$ cat src/rtl/jk_cmd_sequencer_pkg.sv
// Shared types for the JK command sequencer: command opcodes, FSM states,
// the JK stage latency and the Q-model update rule.
package jk_seq_pkg;

  typedef enum logic [1:0] {
    OP_HOLD   = 2'd0,
    OP_CLEAR  = 2'd1,
    OP_SET    = 2'd2,
    OP_TOGGLE = 2'd3
  } op_e;

  typedef enum logic {
    IDLE = 1'b0,
    RUN  = 1'b1
  } state_e;

  localparam int unsigned JK_STAGE_LATENCY = 2;

  function automatic logic apply_op(input op_e op, input logic q);
    logic r;
    r = q;
    case (op)
      OP_SET:    r = 1'b1;
      OP_CLEAR:  r = 1'b0;
      OP_TOGGLE: r = ~q;
      default:   r = q;
    endcase
    return r;
  endfunction

endpackage

$ cat src/rtl/jk_cmd_sequencer_fifo.sv
// Command FIFO for the JK sequencer: DEPTH entries (power of two), pointers
// wrap naturally, async active-low reset on control state.
module jk_cmd_fifo #(
  parameter  int unsigned DEPTH = 4,
  parameter  int unsigned WIDTH = 10,
  localparam int unsigned AW    = (DEPTH > 1) ? $clog2(DEPTH) : 1,
  localparam int unsigned CW    = $clog2(DEPTH + 1)
) (
  input  logic             clk_i,
  input  logic             rst_ni,
  input  logic             push_i,
  input  logic [WIDTH-1:0] wdata_i,
  input  logic             pop_i,
  output logic [WIDTH-1:0] rdata_o,
  output logic             full_o,
  output logic             empty_o,
  output logic [CW-1:0]    count_o
);

  logic [WIDTH-1:0] mem_q [DEPTH];
  logic [AW-1:0]    wr_ptr_q, rd_ptr_q;
  logic [CW-1:0]    count_q;
  logic             push_ok, pop_ok;

  assign full_o  = (count_q == CW'(DEPTH));
  assign empty_o = (count_q == '0);
  assign count_o = count_q;
  assign rdata_o = mem_q[rd_ptr_q];

  // When full, a push is still taken if the head leaves on the same edge.
  assign push_ok = push_i && (!full_o || pop_i);
  assign pop_ok  = pop_i && !empty_o;

  always_ff @(posedge clk_i) begin
    if (push_ok) mem_q[wr_ptr_q] <= wdata_i;
  end

  always_ff @(posedge clk_i or negedge rst_ni) begin
    if (!rst_ni) begin
      wr_ptr_q <= '0;
      rd_ptr_q <= '0;
      count_q  <= '0;
    end else begin
      if (push_ok) wr_ptr_q <= wr_ptr_q + 1'b1;
      if (pop_ok)  rd_ptr_q <= rd_ptr_q + 1'b1;
      case ({push_ok, pop_ok})
        2'b10:   count_q <= count_q + 1'b1;
        2'b01:   count_q <= count_q - 1'b1;
        default: count_q <= count_q;
      endcase
    end
  end

endmodule

$ cat src/rtl/jk_cmd_sequencer.sv
// JK command sequencer: queues HOLD/CLEAR/SET/TOGGLE commands, drives J/K for
// a repeat count each, and tracks predicted stage Q. Optional readback
// compare against the stage Q is enabled by defining JK_READBACK_CHECK_EN.
module jk_cmd_sequencer
  import jk_seq_pkg::*;
#(
  parameter int unsigned DEPTH = 4,
  parameter int unsigned CNT_W = 8
) (
  input  logic             CLK,
  input  logic             RST_N,
  input  logic             CMD_VALID,
  input  logic [1:0]       CMD_OP,
  input  logic [CNT_W-1:0] CMD_REPEAT,
  output logic             CMD_READY,
  output logic             J,
  output logic             K,
  output logic             BUSY,
  output logic             DONE,
  output logic             Q_MODEL
`ifdef JK_READBACK_CHECK_EN
  ,
  input  logic             Q_FB,
  output logic             MISMATCH
`endif
);

  localparam int unsigned CW = $clog2(DEPTH + 1);

  state_e           state_q;
  op_e              op_q;
  logic [CNT_W-1:0] cnt_q;
  logic             j_q, k_q, done_q, qm_q;

  logic             full, empty, push, pop;
  logic [CW-1:0]    count;
  logic [CNT_W+1:0] head;
  op_e              head_op;
  logic [CNT_W-1:0] head_rep_d;

  assign push = CMD_VALID && CMD_READY;

  jk_cmd_fifo #(
    .DEPTH (DEPTH),
    .WIDTH (CNT_W + 2)
  ) u_fifo (
    .clk_i   (CLK),
    .rst_ni  (RST_N),
    .push_i  (push),
    .wdata_i ({CMD_OP, CMD_REPEAT}),
    .pop_i   (pop),
    .rdata_o (head),
    .full_o  (full),
    .empty_o (empty),
    .count_o (count)
  );

  assign head_op    = op_e'(head[CNT_W +: 2]);
  assign head_rep_d = (head[CNT_W-1:0] == '0) ? CNT_W'(1) : head[CNT_W-1:0];

  // cnt_q is 0 in IDLE, so this covers both the idle load and the gapless
  // chain from the last cycle of the running command.
  assign pop = !empty && (state_q == IDLE || cnt_q == CNT_W'(1));

  assign CMD_READY = !full;
  assign BUSY      = (state_q == RUN) || (count != '0);
  assign J         = j_q;
  assign K         = k_q;
  assign DONE      = done_q;
  assign Q_MODEL   = qm_q;

  always_ff @(posedge CLK or negedge RST_N) begin
    if (!RST_N) begin
      state_q <= IDLE;
      op_q    <= OP_HOLD;
      cnt_q   <= '0;
      j_q     <= 1'b0;
      k_q     <= 1'b0;
      done_q  <= 1'b0;
      qm_q    <= 1'b0;
    end else if (pop) begin
      state_q <= RUN;
      op_q    <= head_op;
      cnt_q   <= head_rep_d;
      j_q     <= head_op[1];
      k_q     <= head_op[0];
      done_q  <= (head_rep_d == CNT_W'(1));
      qm_q    <= apply_op(head_op, qm_q);
    end else if (state_q == RUN) begin
      if (cnt_q == CNT_W'(1)) begin
        state_q <= IDLE;
        cnt_q   <= '0;
        j_q     <= 1'b0;
        k_q     <= 1'b0;
        done_q  <= 1'b0;
      end else begin
        cnt_q  <= cnt_q - 1'b1;
        qm_q   <= apply_op(op_q, qm_q);
        done_q <= (cnt_q == CNT_W'(2));
      end
    end
  end

`ifdef JK_READBACK_CHECK_EN
  logic [JK_STAGE_LATENCY-1:0] qm_dly_q;
  logic [1:0]                  arm_q;
  logic                        mismatch_q;

  always_ff @(posedge CLK or negedge RST_N) begin
    if (!RST_N) begin
      qm_dly_q   <= '0;
      arm_q      <= '0;
      mismatch_q <= 1'b0;
    end else begin
      qm_dly_q <= {qm_dly_q[JK_STAGE_LATENCY-2:0], qm_q};
      if (arm_q != 2'd2) arm_q <= arm_q + 1'b1;
      if (arm_q == 2'd2 && Q_FB != qm_dly_q[JK_STAGE_LATENCY-1]) mismatch_q <= 1'b1;
    end
  end

  assign MISMATCH = mismatch_q;
`endif

endmodule

$ cat config.mk
export PLATFORM = ihp-sg13g2
export DESIGN_NAME = jk_cmd_sequencer
export DESIGN_NICKNAME = d
export VERILOG_FILES = /design/src/rtl/jk_cmd_sequencer_pkg.sv /design/src/rtl/jk_cmd_sequencer_fifo.sv /design/src/rtl/jk_cmd_sequencer.sv
export SDC_FILE = /design/constraint.sdc
export NUM_CORES = 1
export LEC_CHECK = 0
export ABC_CLOCK_PERIOD_IN_PS = 1600
export BUFFER_PORTS_ARGS = -buffer_cell sg13g2_buf_2
export CAP_MARGIN = 40
export CORE_ASPECT_RATIO = 0.5
export CORE_MARGIN = 20
export CORE_UTILIZATION = 27
export DETAILED_ROUTE_END_ITERATION = 7
export SYNTH_ARGS = -nofsm -noshare
export SYNTH_HDL_FRONTEND = slang
export SYNTH_SLANG_ARGS = --single-unit
$ cat constraint.sdc
create_clock -name CLK -period 1.6 [get_ports CLK]
set_clock_uncertainty 0.1 [all_clocks]
set_input_delay 0.24 -clock CLK [delete_from_list [all_inputs] [get_ports CLK]]
set_output_delay 0.24 -clock CLK [all_outputs]
set_load 0.03 [all_outputs]
### Yosys cells after proc, flatten, opt, wreduce, memory -nomap -nowiden

Memories as Yosys holds them, arrays and structs flattened.
Cells that the tools add are included.

| storage, ports and cells | value |
|---|---|
| input bits | 13 |
| memories kept | 1 |
| bits in read-only memories | 0 |
| bits in writable memories | 40 |
| bits in latches | 0 |
| flip-flop bits (word level) | 22 |
| output and inout port bits | 6 |
| word-level logic and storage cells | 72 |

| operators by class | value |
|---|---|
| bitwise logic cells | 2 |
| magnitude comparators | 0 |
| mux-type cells | 22 |
| $add $sub $neg | 5 |
| div/mod/pow operators | 0 |
| shift-type cells | 0 |
| multiply operators | 0 |
| equality and inequality tests | 14 |
| reductions and logical operators | 18 |

Memory list:

| memory | words | width | rd ports | clocked after Yosys merged registers in | write ports | line | RTL |
|---|---|---|---|---|---|---|---|
| u_fifo.mem_q | 4 | 10 | 1 | 0 | 1 | jk_cmd_sequencer_fifo.sv:20 | `logic [WIDTH-1:0] mem_q [DEPTH];` |

Operators by type and width:

| operator | number |
|---|---|
| $mux W8 | 4 |
| $eq A8 B1 Y1 const B | 2 |
| $mux W1 | 15 |
| $eq A2 B2 Y1 const B | 5 |
| $eq A8 B2 Y1 const B | 1 |
| $logic_not A8 Y1 | 1 |
| $sub A8 B1 Y8 const B | 1 |
| $eq A2 B1 Y1 const B | 3 |
| $pmux W1 S3 | 2 |
| $pmux W3 S2 | 1 |
| $reduce_bool A2 Y1 | 3 |
| $add A2 B1 Y2 const B | 2 |
| $logic_and A1 B1 Y1 | 4 |
| $ne A4 B4 Y1 const B | 1 |
| $reduce_and A4 Y1 | 1 |
| $reduce_bool A4 Y1 | 1 |
| $add A3 B1 Y3 const B | 1 |
| $eq A3 B3 Y1 const B | 1 |
| $logic_not A3 Y1 | 1 |
| $logic_or A1 B1 Y1 | 3 |
| $reduce_bool A3 Y1 | 1 |
| $sub A3 B1 Y3 const B | 1 |
| $logic_not A1 Y1 | 2 |
| $ne A2 B1 Y1 const B | 1 |
| 2 further kinds | 3 |

### Depth between registers and ports, before layout

| depth | value |
|---|---|
| word-level depth | 7 |
| gate-level depth with buffers | 8 |
| gate-level depth less buffers | 7 |

### Hierarchy

Synthesis repeated with hierarchy kept, for this count alone.

| second synthesis, totals | value |
|---|---|
| cell total of the unflattened synthesis | 238 |
| area, all modules | 5,434.0 um^2 |

By module, submodules not included:

| module | instances | sequential area each (um^2) | cells each | area each (um^2) |
|---|---|---|---|---|
| jk_cmd_fifo | 1 | 2,302.5 | 146 | 3,942.7 |
| jk_cmd_sequencer | 1 | 734.8 | 92 | 1,491.4 |

### Worst setup path after synthesis

Ideal clock, no wire load.

| timing | value |
|---|---|
| path kind | register to register |
| from | register u_fifo.count_q[0], in the netlist u_fifo.count_o[0] |
| to | register cnt_q[3] |
| cell stages (with the launch flop) | 8 |
| data required time | 1.373 ns |
| arrival | 1.056 ns |
| setup time | 0.127 ns |
| path buffers | 0 |
| setup slack | 0.317 ns |
| period minus slack after synthesis | 1.283 ns |
| cells stage by stage | dfrbpq_1 > nor3_2 > and2_1 > inv_1 > and2_1 > nor2b_1 > xnor2_1 > o21ai_1 |

| between the ends | value |
|---|---|
| longest elaborated chain between the ends | 4 |
| elaborated cells between the ends (all ways) | 5 |
| those cells by class | mux (1); reduce/logical (4) |

Ends and longest elaborated chain:

| element | line | RTL |
|---|---|---|
| from (decl) | jk_cmd_sequencer_fifo.sv:22 | `logic [CW-1:0] count_q;` |
| from (signal assigned) | jk_cmd_sequencer_fifo.sv:47 | `2'b10: count_q <= count_q + 1'b1;` |
| from (signal assigned) | jk_cmd_sequencer_fifo.sv:48 | `2'b01: count_q <= count_q - 1'b1;` |
| from (signal assigned) | jk_cmd_sequencer_fifo.sv:49 | `default: count_q <= count_q;` |
| $logic_not A3 Y1 (*) | jk_cmd_sequencer_fifo.sv:26 | `assign empty_o = (count_q == '0);` |
| $logic_not A1 Y1 (*) | jk_cmd_sequencer.sv:63 | `assign pop = !empty && (state_q == IDLE \|\| cnt_q == CNT_W'(1));` |
| $logic_and A1 B1 Y1 (*) | jk_cmd_sequencer.sv:63 |  |
| $mux W8 / $reduce_bool A2 Y1 (equally long branches) | - |  |
| to (signal assigned) | jk_cmd_sequencer.sv:84 | `cnt_q <= head_rep_d;` |
| to (signal assigned) | jk_cmd_sequencer.sv:97 | `cnt_q <= cnt_q - 1'b1;` |
| to (decl) | jk_cmd_sequencer.sv:32 | `logic [CNT_W-1:0] cnt_q;` |

Every way passes the cells marked *; elsewhere a longest branch is shown, timed or not.
A chain may end at the register's enable or synchronous reset.

### Worst setup path in the final report

| timing | value |
|---|---|
| from | register u_fifo.rd_ptr_q[0] |
| to | register done_q, in the netlist DONE |

| between the ends | value |
|---|---|
| longest elaborated chain between the ends | 5 |

Ends and longest elaborated chain:

| element | line | RTL |
|---|---|---|
| from (decl) | jk_cmd_sequencer_fifo.sv:21 | `logic [AW-1:0] wr_ptr_q, rd_ptr_q;` |
| from (signal assigned) | jk_cmd_sequencer_fifo.sv:45 | `if (pop_ok) rd_ptr_q <= rd_ptr_q + 1'b1;` |
| $mem_v2 Z4 W10 (*) | - |  |
| $logic_not A8 Y1 | jk_cmd_sequencer.sv:59 | `assign head_rep_d = (head[CNT_W-1:0] == '0) ? CNT_W'(1) : head[CNT_W-1:0];` |
| $mux W8 (*) | jk_cmd_sequencer.sv:59 |  |
| $eq A8 B1 Y1 (*) | jk_cmd_sequencer.sv:87 | `done_q <= (head_rep_d == CNT_W'(1));` |
| $mux W1 (*) | jk_cmd_sequencer.sv:81 | `end else if (pop) begin` |
| to (signal assigned) | jk_cmd_sequencer.sv:87 |  |
| to (signal assigned) | jk_cmd_sequencer.sv:99 | `done_q <= (cnt_q == CNT_W'(2));` |
| to (decl) | jk_cmd_sequencer.sv:33 | `logic j_q, k_q, done_q, qm_q;` |

Marks and branches as above.

==> results.json <==
{
  "grt.total_usage_pct": 3.45,
  "syn_avg_cell_area_um2": 23.3,
  "worstMarginPinSlew_ns": 0.255,
  "antenna_cells": 0,
  "synth.cell_area_um2": 5280,
  "setup_violations": 0,
  "critPathCaptureType": "flop",
  "ys_seq_elements": 62,
  "metal3_length_um": 3790,
  "grt_max_degree": 17,
  "route.detailed.drc": 0,
  "worstHoldPathType": "in -> reg",
  "worst_r2r_path_depth": 6,
  "fin_crit_ns": 1.45,
  "hold_viol": 0,
  "first_pass_iters": 4,
  "max-cap-violations": 0,
  "fp-row-count": 25,
  "synth_flop_cell": "dfrbpq_1",
  "cts_resized": 0,
  "routabilityCongestion": 0.462,
  "path_clk_slew_ns": 0.03,
  "antenna_found_initial": 0,
  "dieWidth_um": 238,
  "numPortBuffers": 18,
  "clock-sinks": 62,
  "tapCellCount": 0,
  "synth.most_common_cell": "dfrbpq_1",
  "place_inst": 289,
  "syn_inst": 227,
  "power_density_nw_per_um2": 1080,
  "total_power_w": 0.00704,
  "die_area_um2": 33000,
  "crit_path_frequent_cell": "nor3_1",
  "htree_levels": 4,
  "path_depth": 6,
  "slew_headroom_pct": 89.8,
  "postCtsSetupBuffers": 0,
  "p_comb_share_pct": 21.1,
  "ctsHoldBuffers": 0,
  "cp_top_family": "simple AND/OR/NAND/NOR gates",
  "detail_route.vias_per_cell": 5.89,
  "setup-tns-final_ns": 0,
  "finalWirelength_um": 8060,
  "io_pins": 19,
  "path_max_fanout": 7,
  "cts_tree": "done",
  "pwr-share-seq_pct": 49.8,
  "synth_area_leader_cell": "dfrbpq_1",
  "synth_seq_area_share_pct": 57.5,
  "synthTopCellsByArea": "dfrbpq_1 58%, mux2_1 14%, mux4_1 7.2%",
  "grt_pass1_wl_um": 12900,
  "min_period_over_period_pct": 90.7,
  "chipHeight_um": 139,
  "seq_area_um2": 3040,
  "wl_metal4_um": 59,
  "cts_buffers": 17,
  "worst-setup-path-type": "reg -> reg",
  "ys_warn_count": 1,
  "rsz0062_at_grt": "no",
  "slowest_delay_ns": 0.33,
  "grt-ovfl-total": 0,
  "p_clk_share_pct": 29.1,
  "p_leak_nw": 806,
  "routedWlPerCell_um": 26.2,
  "syn_to_final_growth_pct": 23.2,
  "failed_checks": "max-fanout violations",
  "synth_top_area_share_pct": 57.5,
  "hpwl_um": 5950,
  "report.final.slew_viol_count": 0,
  "holdWs_ns": 0.0620,
  "drt-initial-drc-count": 69,
  "fmax_ghz": 0.689,
  "drive_gt1_share_pct": 15.3,
  "ctsRootBufferMaster": "buf_8",
  "fin_nets": 321,
  "final_cells": 308,
  "synth_common_cells": "62 x dfrbpq_1, 42 x mux2_1, 19 x nand2_1",
  "cp_slowest_cell": "dfrbpq_1",
  "clockBufferDepth": 2,
  "ys_types": 33,
  "critPathLaunchType": "flop",
  "required_ns": 1.67,
  "drv_fanout": 1,
  "grt_pass1_vias": 2037,
  "p_sw_w": 0.00150,
  "ir_worst_vdd_uv": 13700,
  "wl_metal2_um": 4220,
  "num_vias": 1815,
  "worstPathArrival_ns": 1.52,
  "hold_depth": 2,
  "p_sw_share_pct": 21.2,
  "multi_input_area_um2": 2050,
  "p_int_w": 0.00555,
  "initial_utilization_pct": 28.3,
  "clkLatencyLatePin_ns": 0.30,
  "path_buf_inv": 1,
  "core_um2": 18600,
  "fill_cells": 1157,
  "crit_chain": "buf_2 > mux4_1 > nor3_1 > nand2_1 > nor3_1 > or2_1",
  "status": "complete, but fails checks",
  "ant_nets": 0
}
==> logic make-up after synthesis <==
family	after synthesis	share of synthesized area (%)
AOI/OAI and AO/OA	26	5.02
xor gates and xnor gates	11	3.03
buffers and inverters	22	3.54
DFF	62	57.5
muxes	52	21.7
other	1	0.138
and+or+nand+nor	53	9.08
==> path summary, 6_finish.rpt <==
path	startpoint	endpoint	slack (ns)
worst max register to register	u_fifo.rd_ptr_q[0]$_DFFE_PN0P_	DONE$_DFFE_PN0P_	0.15
min in group asynchronous	RST_N	cnt_q[1]$_DFFE_PN0P_	0.09
worst max-delay path	u_fifo.rd_ptr_q[0]$_DFFE_PN0P_	DONE$_DFFE_PN0P_	0.15
max in group asynchronous	RST_N	u_fifo.wr_ptr_q[1]$_DFFE_PN0P_	1.00
worst min-delay path	CMD_REPEAT[3]	u_fifo.mem_q[2][3]$_DFFE_PP_	0.06
worst min register to register	K$_DFFE_PN0P_	K$_DFFE_PN0P_	0.20
==> cell type report <==
class                      instances  area share [%]
multi-input combinational        142            31.5
timing repair buffer              34            4.72
clock buffer                      17            11.5
sequential                        62            46.7
clock inverter                     2           0.167
inverter                          11           0.921
tie                               40            4.47
==> power by group through the flow <==
| stage | clock network (W) | registers [W] | logic (W) |
|---|---|---|---|
| global route | 0.00214 | 0.00358 | 0.00162 |
| global placement | 0 | 0.00354 | 0.00146 |
| detailed placement | 0 | 0.00353 | 0.00148 |
| finish | 0.00205 | 0.00351 | 0.00149 |
| floorplan | 0 | 0.00341 | 0.00123 |
| CTS | 0.00208 | 0.00352 | 0.00150 |
==> cells in the final DEF (no fill, tap or decap), types with 6 or more instances in the layout <==
cell type,instances
tiehi,40
nor2_1,6
xnor2_1,6
mux2_1,42
mux4_1,10
buf_16,16
nand2_1,19
buf_2,21
dfrbpq_1,62
buf_1,10
inv_1,13
o21ai_1,14
==> metrics by stage <==
stage                     instance area [um2]  worst slack (ns)  util [%]
after detailed placement                 5740             0.168      30.8
final                                    6500             0.149      34.9
after global placement                   5740             0.188      30.8
after CTS                                6500             0.165      34.9
after floorplan                          5560             0.317         -
after global routing                     6500            0.0700      34.9
==> routing by layer <==
| metal | up-vias | global-route usage [%] | part of all wire, % |
|---|---|---|---|
| Metal5 | - | 0 | 0 |
| Metal4 | 0 | 0 | 0.73 |
| Metal3 | 12 | 6.03 | 47 |
| Metal2 | 815 | 8.00 | 52 |
| Metal1 | 988 | - | - |
==> registers in the layout (all words and copies together), names as in the netlist <==
register         cells
u_fifo.rd_ptr_q      2
u_fifo.mem_q        40
u_fifo.wr_ptr_q      2
Q_MODEL              1
op_q                 2
K                    1
u_fifo.count_o       3
DONE                 1
J                    1
state_q              1
cnt_q                8
(Power assumes the default switching activity.)
